[config.mk]
export PLATFORM = ihp-sg13g2
export DESIGN_NAME = instr_fetch_flat
export DESIGN_NICKNAME = d
export VERILOG_FILES = /design/src/rtl/riscv_pkg.sv /design/src/rtl/dualport_bus.sv /design/src/rtl/fetch_skid_buf.sv /design/src/rtl/instr_fetch.sv /design/src/flat_wrapper.sv
export SDC_FILE = /design/constraint.sdc
export NUM_CORES = 1
export LEC_CHECK = 0
export BUFFER_PORTS_ARGS = -buffer_cell sg13g2_buf_1
export CAP_MARGIN = 20
export CORE_ASPECT_RATIO = 2
export CORE_MARGIN = 20
export CORE_UTILIZATION = 48
export CTS_CLUSTER_SIZE = 5
export DETAILED_ROUTE_END_ITERATION = 6
export PLACE_DENSITY = 0.87
export SETUP_SLACK_MARGIN = 0.02
export SLEW_MARGIN = 10
export SYNTH_ARGS = -nofsm -noshare
export SYNTH_HDL_FRONTEND = slang
export SYNTH_SLANG_ARGS = --single-unit
[constraint.sdc]
create_clock -name clk -period 1.25 [get_ports clk]
set_input_delay 0.0625 -clock clk [delete_from_list [all_inputs] [get_ports clk]]
set_output_delay 0.0625 -clock clk [all_outputs]
set_load 0.02 [all_outputs]
[src/rtl/riscv_pkg.sv]
// riscv_pkg: constants and types shared by fetch and decode.
package riscv_pkg;
    localparam logic [31:0] NOP_INSTR        = 32'h0000_0013;
    localparam logic [31:0] RESET_PC_DEFAULT = 32'h0000_0000;

    typedef struct packed {
        logic        valid;
        logic [31:0] pc;
        logic [31:0] instr;
    } fetch_entry_t;
endpackage

[src/rtl/dualport_bus.sv]
// dualport_bus: read/write memory port with request/grant handshake.
interface dualport_bus;
    logic        rd_req;
    logic [31:0] rd_addr;
    logic        rd_gnt;
    logic [31:0] rd_data;
    logic        wr_req;
    logic [31:0] wr_addr;
    logic [31:0] wr_data;

    modport master (output rd_req, rd_addr, wr_req, wr_addr, wr_data,
                    input  rd_gnt, rd_data);
    modport slave  (input  rd_req, rd_addr, wr_req, wr_addr, wr_data,
                    output rd_gnt, rd_data);
endinterface

[src/rtl/fetch_skid_buf.sv]
// fetch_skid_buf: one-entry valid/pc/instr holding buffer with load/hold/clear.
module fetch_skid_buf
    import riscv_pkg::*;
(
    input  logic         clk,
    input  logic         rst_n,
    input  logic         load_i,
    input  logic         clear_i,
    input  logic [31:0]  pc_i,
    input  logic [31:0]  instr_i,
    output fetch_entry_t entry_o
);
    fetch_entry_t entry_q, entry_d;

    always_comb begin
        entry_d = clear_i ? '0 :
                  load_i  ? '{valid: 1'b1, pc: pc_i, instr: instr_i} : entry_q;
    end

    always_ff @(posedge clk or negedge rst_n) begin
        if (!rst_n) entry_q <= '0;
        else        entry_q <= entry_d;
    end

    assign entry_o = entry_q;
endmodule

[src/rtl/instr_fetch.sv]
// instr_fetch: PC/request logic for the instruction ROM and valid/pc/instr delivery to decode.
module instr_fetch
    import riscv_pkg::*;
#(
    parameter logic [31:0] RESET_PC = RESET_PC_DEFAULT
) (
    input  logic        clk,
    input  logic        rst_n,
    dualport_bus.master instr_master,
    input  logic        stall_i,
    input  logic        redirect_i,
    input  logic [31:0] redirect_pc_i,
    output logic        id_valid_o,
    output logic [31:0] id_pc_o,
    output logic [31:0] id_instr_o
);
    logic [31:0]  pc_q, pc_d, pend_pc_q, pend_pc_d;
    logic         pending_q, pending_d;
    logic         rd_req, accept, buf_load, buf_clear;
    logic [31:0]  rd_addr;
    fetch_entry_t buf_e;

    // Requests are gated by rst_n so nothing is issued while reset is held.
    assign rd_req  = rst_n & (redirect_i | ~(stall_i & (pending_q | buf_e.valid)));
    assign rd_addr = (rst_n & redirect_i) ? {redirect_pc_i[31:2], 2'b00} : pc_q;

    assign instr_master.rd_req  = rd_req;
    assign instr_master.rd_addr = rd_addr;
    assign instr_master.wr_req  = 1'b0;
    assign instr_master.wr_addr = '0;
    assign instr_master.wr_data = '0;

    always_comb begin
        accept     = rd_req & instr_master.rd_gnt;
        pc_d       = accept ? rd_addr + 32'd4 : pc_q;
        pend_pc_d  = accept ? rd_addr : pend_pc_q;
        pending_d  = accept;
        id_valid_o = ~redirect_i & (buf_e.valid | pending_q);
        id_pc_o    = buf_e.valid ? buf_e.pc : pending_q ? pend_pc_q : '0;
        id_instr_o = ~id_valid_o  ? NOP_INSTR :
                     buf_e.valid  ? buf_e.instr : instr_master.rd_data;
        buf_load   = stall_i & id_valid_o & ~buf_e.valid;
        buf_clear  = redirect_i | ~stall_i;
    end

    always_ff @(posedge clk or negedge rst_n) begin
        if (!rst_n) begin
            pc_q      <= RESET_PC;
            pend_pc_q <= '0;
            pending_q <= 1'b0;
        end else begin
            pc_q      <= pc_d;
            pend_pc_q <= pend_pc_d;
            pending_q <= pending_d;
        end
    end

    fetch_skid_buf u_skid (
        .clk     (clk),
        .rst_n   (rst_n),
        .load_i  (buf_load),
        .clear_i (buf_clear),
        .pc_i    (pend_pc_q),
        .instr_i (instr_master.rd_data),
        .entry_o (buf_e)
    );
endmodule

[src/flat_wrapper.sv]
// flat-port wrapper written by rule: the top's interface ports become plain ports
module instr_fetch_flat import riscv_pkg::*;
#(
    parameter logic [31:0] RESET_PC = RESET_PC_DEFAULT
)
  (clk, rst_n, stall_i, redirect_i, redirect_pc_i, id_valid_o, id_pc_o, id_instr_o, instr_master_rd_req, instr_master_rd_addr, instr_master_wr_req, instr_master_wr_addr, instr_master_wr_data, instr_master_rd_gnt, instr_master_rd_data);
  dualport_bus instr_master_i ();
  input  logic clk;
  input  logic rst_n;
  input  logic stall_i;
  input  logic redirect_i;
  input  logic [31:0] redirect_pc_i;
  output logic id_valid_o;
  output logic [31:0] id_pc_o;
  output logic [31:0] id_instr_o;
  output wire logic [$bits(instr_master_i.rd_req)-1:0] instr_master_rd_req;
  output wire logic [$bits(instr_master_i.rd_addr)-1:0] instr_master_rd_addr;
  output wire logic [$bits(instr_master_i.wr_req)-1:0] instr_master_wr_req;
  output wire logic [$bits(instr_master_i.wr_addr)-1:0] instr_master_wr_addr;
  output wire logic [$bits(instr_master_i.wr_data)-1:0] instr_master_wr_data;
  input wire logic [$bits(instr_master_i.rd_gnt)-1:0] instr_master_rd_gnt;
  input wire logic [$bits(instr_master_i.rd_data)-1:0] instr_master_rd_data;
  assign instr_master_rd_req = instr_master_i.rd_req;
  assign instr_master_rd_addr = instr_master_i.rd_addr;
  assign instr_master_wr_req = instr_master_i.wr_req;
  assign instr_master_wr_addr = instr_master_i.wr_addr;
  assign instr_master_wr_data = instr_master_i.wr_data;
  assign instr_master_i.rd_gnt = instr_master_rd_gnt;
  assign instr_master_i.rd_data = instr_master_rd_data;
  instr_fetch #(.RESET_PC(RESET_PC)) u_core (.clk(clk), .rst_n(rst_n), .instr_master(instr_master_i), .stall_i(stall_i), .redirect_i(redirect_i), .redirect_pc_i(redirect_pc_i), .id_valid_o(id_valid_o), .id_pc_o(id_pc_o), .id_instr_o(id_instr_o));
endmodule
# Word level (Yosys, flattened, before mapping)

Cells that the tools add are included.

Add/sub/neg operators: 1
Mux-type cells: 7
Bitwise logic cells: 14
Reduce and logical (&&, ||, !) cells: 1

Operators with widths:

| kind                                          | count |
|---|---|
| 2-to-1 mux 32 bit                             | 5 |
| 2-to-1 mux 65 bit                             | 2 |
| adder 32 x 3 -> 32 bit, second input constant | 1 |
| AND 1 bit                                     | 7 |
| inverter 1 bit                                | 4 |
| bitwise OR 1 bit                              | 3 |
| nonzero test 2 bit                            | 1 |

Register bits after elaboration: 130
Input port bits: 69
Output and inout port bits: 163
Logic and storage cells: 29

# Depth between registers and ports, before layout

Gate-level depths: netlist of the first run.

Depth in word-level cells: 6
Gate-level depth with buffers: 11
Mapped depth without buffers: 7

# Modules after synthesis

A second synthesis of the first run with hierarchy kept.

Cells, all modules: 884
Area, all modules: 13893.5 µm²

Modules (own cells, without submodules):

| module         | times used | cells each | area each (µm²) | seq. area each (µm²) |
|---|---|---|---|---|
| instr_fetch    | 1          | 604        | 8308.7          | 3086.3 |
| fetch_skid_buf | 1          | 280        | 5584.7          | 3184.3 |

# Least setup slack after synthesis of the first run

OpenSTA, ideal clock, no wires.

Path kind: input -> register
From: input port rst_n
To: register u_core.pc_q[13]
Library setup time: 0.128 ns
Arrival time: 1.211 ns
Required time: 1.122 ns
Slack: -0.089 ns
Stages: 10
Path buffers: 6
Path through: buf_8 > and2_1 > buf_8 > buf_16 > buf_4 > buf_4 > buf_2 > mux2_1 > xor2_1 > o21ai_1

Longest elaborated chain between the ends: 3
Elaborated cells on any way between the ends: 5
Classes of those cells: add/sub (1); mux (1); bitwise (3)

Ends and longest elaborated chain:

| what                         | line               | text |
|---|---|---|
| start: declaration           | flat_wrapper.sv:9  | `input logic rst_n;` |
| AND 1 bit                    | instr_fetch.sv:25  | `assign rd_addr = (rst_n & redirect_i) ? {redirect_pc_i[31:2], 2'b00} : pc_q;` |
| 2-to-1 mux 32 bit            | instr_fetch.sv:25  |  |
| net instr_master_rd_addr[13] | flat_wrapper.sv:17 | `output wire logic [$bits(instr_master_i.rd_addr)-1:0] instr_master_rd_addr;` |
| adder 32 x 3 -> 32 bit       | instr_fetch.sv:35  | `pc_d = accept ? rd_addr + 32'd4 : pc_q;` |
| end signal: assignment       | instr_fetch.sv:52  | `pc_q <= pc_d;` |
| end: declaration             | instr_fetch.sv:17  | `logic [31:0] pc_q, pc_d, pend_pc_q, pend_pc_d;` |

The timed path passes the listed nets, and every way through them passes these cells.
A chain may end at the register's enable or synchronous reset.

# Final worst setup path of the first run

From: register u_core.pc_q[5]
To: register u_core.pc_q[25]

Longest elaborated chain between the ends: 2

Ends and longest elaborated chain:

| what                   | line |
|---|---|
| 2-to-1 mux 32 bit      | instr_fetch.sv:25 |
| adder 32 x 3 -> 32 bit | instr_fetch.sv:35 |

No other way between the ends.

==> results of run 1 <==
[worst max-delay path by stage]
stage | startpoint | endpoint | slack, ns
floorplan | rst_n | u_core.pc_q[27] | -0.03
global placement | rst_n | u_core.pc_q[31] | -0.31
detailed placement | rst_n | u_core.pc_q[17] | -0.37
CTS | u_core.pc_q[13] | u_core.pc_q[29] | -0.10
global route | u_core.pc_q[5] | u_core.pc_q[25] | -0.29
finish | u_core.pc_q[5] | u_core.pc_q[25] | -0.24
[final cells by class]
type / instances / area, um^2
clock buffer: 49 / 1500
multi-input combinational: 454 / 5330
sequential: 128 / 6300
timing repair buffer: 466 / 6420
fill: 845 / 5370
tie: 65 / 472
inverter: 111 / 633
[metrics by stage]
| step | total power (W) | setup TNS (ns) | instance area [um^2] | hold WS [ns] |
|---|---|---|---|---|
| finish | 0.0149 | -7.53 | 20700 | 0.0683 |
| global route | 0.0152 | -14.19 | 20700 | 0.0441 |
| CTS | 0.0141 | -0.645 | 18200 | 0.0424 |
| detailed placement | 0.00851 | -13.28 | 15300 | 0.251 |
| global placement | 0.00844 | -10.44 | 15300 | 0.247 |
| floorplan | 0.00772 | -0.0467 | 13300 | 0.160 |
[cell families after synthesis]
kind of cell | Yosys count | synth area share (%)
buffers and inverters | 239 | 13.0
DFF | 128 | 49.2
xor gates and xnor gates | 18 | 2.05
and+or+nand+nor | 195 | 13.3
AOI/OAI and AO/OA | 190 | 15.2
other | 1 | 0.0569
muxes | 51 | 7.26
[flip-flops by register name, indices dropped and copies added (netlist names)]
register	cells
u_core.u_skid.entry_o	65
u_core.pend_pc_q	32
u_core.pending_q	1
u_core.pc_q	30
[worst max-delay path: stages (launching register included)]
cell	delay (ns)
dfrbpq_2	0.20
nand2_2	0.07
o21ai_1	0.17
buf_1	0.14
nand4_1	0.15
buf_4	0.14
nor4_2	0.21
xnor2_1	0.14
o21ai_1	0.12
[per-layer routing]
layer	vias up	global-route usage (%)	part of all wire (%)
Metal4	9	0.751	13
Metal1	3664	-	-
Metal2	4084	32.9	48
Metal3	763	16.4	39
Metal5	-	0	0.057
[cells in the final DEF (no fill, tap or decap), types with 21 or more instances in the layout]
cell	netlist	final
buf_1	110	235
buf_8	3	137
dfrbpq_1	128	111
inv_1	111	101
a22oi_1	96	96
tielo	1	65
buf_2	11	54
o21ai_1	45	45
mux2_1	51	37
nand2_1	56	37
buf_16	1	37
dlygate4sd3_1	0	33
nor2_2	0	30
a21oi_2	0	21
[power breakdown]
part           internal, W  total, W  switching, W
Combinational      0.00128   0.00276       0.00148
Clock              0.00379   0.00544       0.00165
Sequential         0.00632   0.00666      0.000335
[what timing repair did]
item,4_1_cts,5_1_grt
resized for setup,136,297
hold buffers,33,0
setup endpoints to repair,158,183
pin swaps,28,106
setup buffers,21,51
endpoints found under the hold margin,33,0
==> impl_metrics.ini, run 1 <==
[setup_path]
r2r-start = u_core.pc_q[5]
r2r.worst_path.cells = 8
regToRegEndpoint = u_core.pc_q[25]
setup.worst_path.class = flip-flop to flip-flop
start_kind = flip-flop
ff2ff_setup_slack_ns = -0.24
worstPathArrival_ns = 1.71
critPathMaxFanout = 8
critPathCaptureType = flip-flop
worst_ep_required_time_ns = 1.47

[run]
maxCapViolCount = 0

[clock_network]
tritoncts_num_sinks = 128
cts.clk_slew.worst_paths_ns = 0.03
tritoncts_clock_tree = built
clk_latency_ns = 0.37
root_buffer = buf_8
tritoncts.num_buffers = 49
ctsLongestPathBuffers = 3
htree_num_levels = 5

[yosys]
post-synth-top-count-cell = dfrbpq_1
syn_area_per_cell_um2 = 15.5
netlist_top_cells_count = 128 x dfrbpq_1, 111 x inv_1, 110 x buf_1
synth_cells = 822
yosys.area.top_type = dfrbpq_1
ys_ff_latch = 128
synth_area_um2 = 12800
dominantRegCellSynth = dfrbpq_1
synth_cell_type_count = 32
yosysSeqAreaShare_pct = 49.2
yosysWarnings = 1
synth_largest_type_area_fraction_pct = 49.2
area_contributors_post_synth = dfrbpq_1 49%, a22oi_1 8.2%, mux2_1 7.3%, buf_1 6.3%, inv_1 4.7%

[timing]
tightest_slew_ns = 0.263
finClkSkew_ns = 0.00844
setup_viol_count_final = 114
layout_setup_ws_ns = -0.242
maxClockFrequency_mhz = 670
final-hold-violation-count = 0
post-route-min-period_ns = 1.49
finalCritPeriodShare_pct = 119
drv_fanout = 1
unrepaired_setup_endpoints_after_global_routing = true
timing.max_slew.rel_slack_pct = 89.5
timing_max_transition_violations_final = 0

[place]
dp_hpwl_um = 25300
dp_slack_ns = -0.366
routabilityCongestion = 0.577
place.detailed.instances = 1129
port-buffer-count = 164

[power_and_ir_drop]
leakagePower_nw = 599
cellPowerDensity_nw_per_um2 = 719
irDropWorstVdd_mv = 14.0

[status]
status = complete, but fails checks
violations = fanout limit, setup timing

[die]
placeableCoreArea_um2 = 26000
start_util_pct = 49.0
die_area_um2 = 42000
dieWidth_um = 155
tap-cell-count = 0
core.rowCount = 60
io-pin-count = 232
die_height_um = 271

[hold_path]
worstHoldEndpoint = u_core.pend_pc_q[15]
worst_hold_path_type = input pin to flip-flop
hold_start = redirect_pc_i[15]
hold-path-cell-count = 3

[drt]
initialDrtViolationCount = 889
metal2_routed_wirelength_after_detailed_routing_um = 22200
total_via_count_after_detailed_routing = 8520
detailedRoute.firstPassIterationCount = 5
detailroute.wirelength.metal4_um = 5790
vias_per_cell = 6.69
drt_drc_violations_left = 0
dr_wl_metal3_um = 17800
drt_wl_total_um = 45900
ant_nets = 0
detail_route.wl_per_cell_um = 36.0

[global_route]
grt.total_usage_pct = 12.0
grt_max_degree = 17
grt_first_pass_wirelength_um = 56300
globalRouteOverflowTotal = 0
first_global_vias = 7403
grt_antenna_before_repair = 0

[finish]
drive_gt1_share_pct = 31.1
area_growth_syn_to_layout_pct = 61.9
insertedDiodeCount = 0
final_util_pct = 79.4
layout.cells.non_filler = 1273
num-nets-final = 1344
(Power assumes the default switching activity.)
==> run 2: changes to the inputs <==
==> constraint.sdc (replaced) <==
create_clock -name clk -period 1.25 [get_ports clk]
set_input_delay 0.1875 -clock clk [delete_from_list [all_inputs] [get_ports clk]]
set_output_delay 0.1875 -clock clk [all_outputs]
set_load 0.02 [all_outputs]
==> run 2 against run 1 <==
Effect of this change: the flow still finishes with violations (fanout limit, setup timing); sequential power barely moved; sequential share of layout area rose by 0.30 points; setup slack got worse by 0.069 ns; largest power group unchanged.
==> impl_metrics.ini, run 2 (same netlist as run 1, synthesis figures left out) <==
[status]
status = complete, but fails checks
violations = fanout limit, setup timing

[clock_network]
root_buffer = buf_8
ctsLongestPathBuffers = 3
tritoncts_clock_tree = built
tritoncts_num_sinks = 128
tritoncts.num_buffers = 49
clk_latency_ns = 0.37
htree_num_levels = 5
cts.clk_slew.worst_paths_ns = 0.03

[die]
die_area_um2 = 42000
die_height_um = 271
dieWidth_um = 155
core.rowCount = 60
placeableCoreArea_um2 = 26000
start_util_pct = 49.0
io-pin-count = 232
tap-cell-count = 0

[finish]
mostFrequentLayoutCell = buf_1
num-nets-final = 1333
drive_gt1_share_pct = 32.1
layout.cells.most_common_list = 212 x buf_1, 165 x buf_8, 119 x dfrbpq_1, 97 x inv_1, 96 x a22oi_1
area_growth_syn_to_layout_pct = 59.9
final_util_pct = 78.4
layout.cells.non_filler = 1262
insertedDiodeCount = 0
number_of_flip_flops_in_the_largest_register = 65
layout.cell_area.non_filler_um2 = 20400

[setup_path]
critical-path-max-stage-delay_ns = 0.27
cp_top_family = simple AND/OR/NAND/NOR gates
worst-path-buf-inv = 2
critPathMaxFanout = 6
ff2ff_setup_slack_ns = -0.31
path_cells = nand2_1, o21ai_1, nand4_1, buf_2, or4_1, buf_8, mux2_1, a21o_1
critPathCaptureType = flip-flop
setup.worst_path.class = flip-flop to flip-flop
start_kind = flip-flop
worstPathArrival_ns = 1.81
worst_path_max_delay_cell = nand4_1
worst_ep_required_time_ns = 1.50

[power_and_ir_drop]
irDropWorstVdd_mv = 17.3
leakagePower_nw = 614
cellPowerDensity_nw_per_um2 = 731

[timing]
timing.max_slew.rel_slack_pct = 88.8
post-route-min-period_ns = 1.56
setup-tns-final_ns = -11.44
tightest_slew_ns = 0.280
maxClockFrequency_mhz = 641
drv_fanout = 1
timing.hold.ws_ns = 0.0276
finalCritPeriodShare_pct = 125
unrepaired_setup_endpoints_after_global_routing = true
final-hold-violation-count = 0
layout_setup_ws_ns = -0.311
timing_max_transition_violations_final = 0
setup_viol_count_final = 106
finClkSkew_ns = 0.0121

[global_route]
grt.metal4_usage_pct = 1.34
grt_antenna_before_repair = 0
grt_most_used_layer = Metal2
grt_max_degree = 17
first_global_vias = 7624
groute.layer.metal2.usage_pct = 33.7
globalRouteOverflowTotal = 0
grt_first_pass_wirelength_um = 57500
grt.total_usage_pct = 12.4
groute.layer.metal3.usage_pct = 16.6

[place]
place.detailed.instances = 1156
port-buffer-count = 164
dp_hpwl_um = 25900
routabilityCongestion = 0.601
post_dp_area_um2 = 15600

[drt]
detailedRoute.firstPassIterationCount = 5
total_via_count_after_detailed_routing = 8135
vias_per_cell = 6.45
drt_drc_violations_left = 0
drt_wl_total_um = 44400
initialDrtViolationCount = 820
ant_nets = 0
detail_route.wl_per_cell_um = 35.2

[run]
maxCapViolCount = 0

[hold_path]
worst_hold_path_type = input pin to flip-flop
run 2: power by group:
part           internal [W]  switching [W]
Clock               0.00379        0.00165
Combinational       0.00136        0.00148
Sequential          0.00631       0.000318
run 2: timing repair:
| action | 4_1_cts | 5_1_grt |
|---|---|---|
| pin swaps | 57 | 59 |
| hold buffers | 15 | 0 |
| gates resized for setup | 235 | 205 |
| setup buffers | 27 | 29 |
| setup endpoints to repair | 120 | 205 |
| hold endpoints to repair | 15 | 0 |
run 2: stage by stage:
step                power [W]  setup WS, ns
global route           0.0153        -0.351
detailed placement    0.00857        -0.584
CTS                    0.0143        -0.147
finish                 0.0149        -0.311
floorplan             0.00775        -0.147
global placement      0.00848        -0.550
run 2: layout make-up:
class	instances	area (um^2)
fill	860	5620
multi-input combinational	454	5230
sequential	128	6290
inverter	111	640
tie	65	472
clock buffer	49	1500
timing repair buffer	455	6270
run 2: routing by layer:
metal	up-vias	share of wire, %	wire, um
Metal1	3644	-	-
Metal2	3902	51	22500
Metal3	589	39	17200
Metal4	0	10	4600
Metal5	-	0	0
run 2: final timing paths:
kind                                           from                   endpoint  cells after the start
min                        instr_master_rd_data[21]  u_core.u_skid.entry_o[21]                      3
max                                  u_core.pc_q[7]            u_core.pc_q[27]                      8
min reg2reg                         u_core.pc_q[24]            u_core.pc_q[24]                      2
min in group asynchronous                     rst_n            u_core.pc_q[24]                      2
max reg2reg                          u_core.pc_q[7]            u_core.pc_q[27]                      8
max in group asynchronous                     rst_n       u_core.pend_pc_q[11]                      6
run 2: worst min-delay path, cell delays in order:
cell and delay, ns:
buf_1 0.06, a22oi_1 0.07, inv_1 0.03
==> run 3: changes to the inputs <==
- TNS_END_PERCENT: not set -> 1
==> run 3 against run 2 <==
Effect of this change: the flow still finishes with violations (fanout limit, setup timing); clock skew down 0.00080 ns; clock power about the same; largest cell class unchanged; utilization down 6.5 points; largest power group unchanged; critical endpoint is now u_core.pc_q[23]; non-clock buffer count down 35; wire length down 5.3%; setup slack worse by 0.027 ns; highest routed layer is now Metal5; die area unchanged.
==> impl_metrics.ini, run 3 (same netlist as run 1, synthesis figures left out) <==
[global_route]
grt_antenna_before_repair = 0
groute.layer.metal3.usage_pct = 16.4
grt.total_usage_pct = 12.1
first_global_vias = 7292
grt_most_used_layer = Metal2
grt_max_degree = 17
groute.layer.metal2.usage_pct = 32.8
grt.metal4_usage_pct = 1.16
globalRouteOverflowTotal = 0
grt_first_pass_wirelength_um = 55900

[drt]
detailedRoute.firstPassIterationCount = 7
vias_per_cell = 6.62
detail_route.wl_per_cell_um = 34.2
ant_nets = 0
total_via_count_after_detailed_routing = 8120
drt_drc_violations_left = 0
initialDrtViolationCount = 807
drt_wl_total_um = 42000

[timing]
tightest_slew_ns = 0.317
timing.max_slew.rel_slack_pct = 87.3
setup-tns-final_ns = -9.97
setup_viol_count_final = 97
timing_max_transition_violations_final = 0
final-hold-violation-count = 0
layout_setup_ws_ns = -0.338
finClkSkew_ns = 0.0113
maxClockFrequency_mhz = 630
timing.hold.ws_ns = 0.0103
post-route-min-period_ns = 1.59
unrepaired_setup_endpoints_after_global_routing = true
finalCritPeriodShare_pct = 127
drv_fanout = 1

[finish]
drive_gt1_share_pct = 26.6
layout.cells.non_filler = 1227
layout.cells.most_common_list = 205 x buf_1, 119 x buf_2, 116 x dfrbpq_1, 108 x inv_1, 96 x a22oi_1
seq_area_um2 = 6290
layout.cell_area.non_filler_um2 = 18700
multi_input_area_um2 = 5030
area_growth_syn_to_layout_pct = 46.6
number_of_flip_flops_in_the_largest_register = 65
n_fill_cell = 1032
mostFrequentLayoutCell = buf_1
insertedDiodeCount = 0
num-nets-final = 1298

[power_and_ir_drop]
irDropWorstVdd_mv = 15.8
p_int_w = 0.0113
power.sequential.fraction_pct = 45.4
total_switching_power_w = 0.00337
p_clk_share_pct = 36.9
sw_frac_of_total_pct = 22.9
power.combinational.fraction_pct = 17.8
cellPowerDensity_nw_per_um2 = 784
leakagePower_nw = 656

[clock_network]
tritoncts_clock_tree = built
ctsLongestPathBuffers = 3
root_buffer = buf_8
clk_latency_ns = 0.37
htree_num_levels = 5
tritoncts.num_buffers = 49
tritoncts_num_sinks = 128
cts.clk_slew.worst_paths_ns = 0.03

[status]
status = complete, but fails checks
violations = fanout limit, setup timing

[setup_path]
setup.worst_path.class = flip-flop to flip-flop
worst_ep_required_time_ns = 1.47
critPathCaptureType = flip-flop
worstPathArrival_ns = 1.81
critPathMaxFanout = 4
start_kind = flip-flop

[die]
die_area_um2 = 42000
die_height_um = 271
start_util_pct = 49.0
placeableCoreArea_um2 = 26000
core.rowCount = 60
dieWidth_um = 155
tap-cell-count = 0
io-pin-count = 232

[hold_path]
worst_hold_path_type = input pin to flip-flop

[place]
post_dp_area_um2 = 15500
place.detailed.instances = 1149
routabilityCongestion = 0.582
dp_hpwl_um = 26100
port-buffer-count = 164

[run]
maxCapViolCount = 0
[run 3: path summary, 6_finish.rpt]
check / startpoint / slack [ns] / depth (start not counted) / to
hold / removal: instr_master_rd_data[3] / 0.01 / 3 / u_core.u_skid.entry_o[3]
hold reg to reg: u_core.pc_q[16] / 0.30 / 2 / u_core.pc_q[16]
setup reg to reg: u_core.pc_q[17] / -0.34 / 7 / u_core.pc_q[23]
min in group asynchronous: rst_n / 0.25 / 2 / u_core.u_skid.entry_o[0]
setup / recovery: u_core.pc_q[17] / -0.34 / 7 / u_core.pc_q[23]
max in group asynchronous: rst_n / 0.16 / 5 / u_core.pend_pc_q[11]
[run 3: what timing repair did]
| item | in CTS | in global routing |
|---|---|---|
| hold buffers | 8 | 1 |
| setup buffers | 10 | 10 |
| setup endpoints to repair | 118 | 144 |
| hold endpoints to repair | 8 | 1 |
| resized for setup | 197 | 77 |
| pin swaps | 25 | 23 |
[run 3: power groups by stage]
| stage | sequential (W) | clock (W) | combinational, W |
|---|---|---|---|
| 6_report | 0.00665 | 0.00541 | 0.00261 |
| 2_1_floorplan | 0.00651 | 0 | 0.00120 |
| 4_1_cts | 0.00660 | 0.00536 | 0.00222 |
| 3_5_place_dp | 0.00659 | 0 | 0.00194 |
| 3_3_place_gp | 0.00657 | 0 | 0.00187 |
| 5_1_grt | 0.00669 | 0.00561 | 0.00277 |
[run 3: layout make-up]
cell class / count / area share (%)
clock buffers: 49 / 8.04
inverters: 111 / 3.26
multi-input cells: 454 / 26.9
flip-flops and latches: 128 / 33.6
tie cells: 65 / 2.52
repair buffers: 420 / 25.6
[run 3: through the flow]
| stage | setup slack [ns] | utilization [%] | power (W) |
|---|---|---|---|
| 2_1_floorplan | -0.155 | - | 0.00771 |
| 3_3_place_gp | -0.463 | 59.4 | 0.00844 |
| 3_5_place_dp | -0.514 | 59.5 | 0.00853 |
| 4_1_cts | -0.156 | 69.6 | 0.0142 |
| 5_1_grt | -0.392 | 71.9 | 0.0151 |
| 6_report | -0.338 | 71.9 | 0.0147 |
[run 3: critical path, stage by stage (launching register included)]
cell and delay (ns):
dfrbpq_1 0.22, nand2_1 0.08, o21ai_1 0.28, buf_1 0.16, nand3_1 0.22, nor4_2 0.21
xnor2_1 0.13, o21ai_1 0.15
[run 3: per-layer routing]
layer	up-vias	wire, um
Metal5	-	21
Metal4	12	6340
Metal3	730	16100
Metal2	3809	19500
Metal1	3569	-
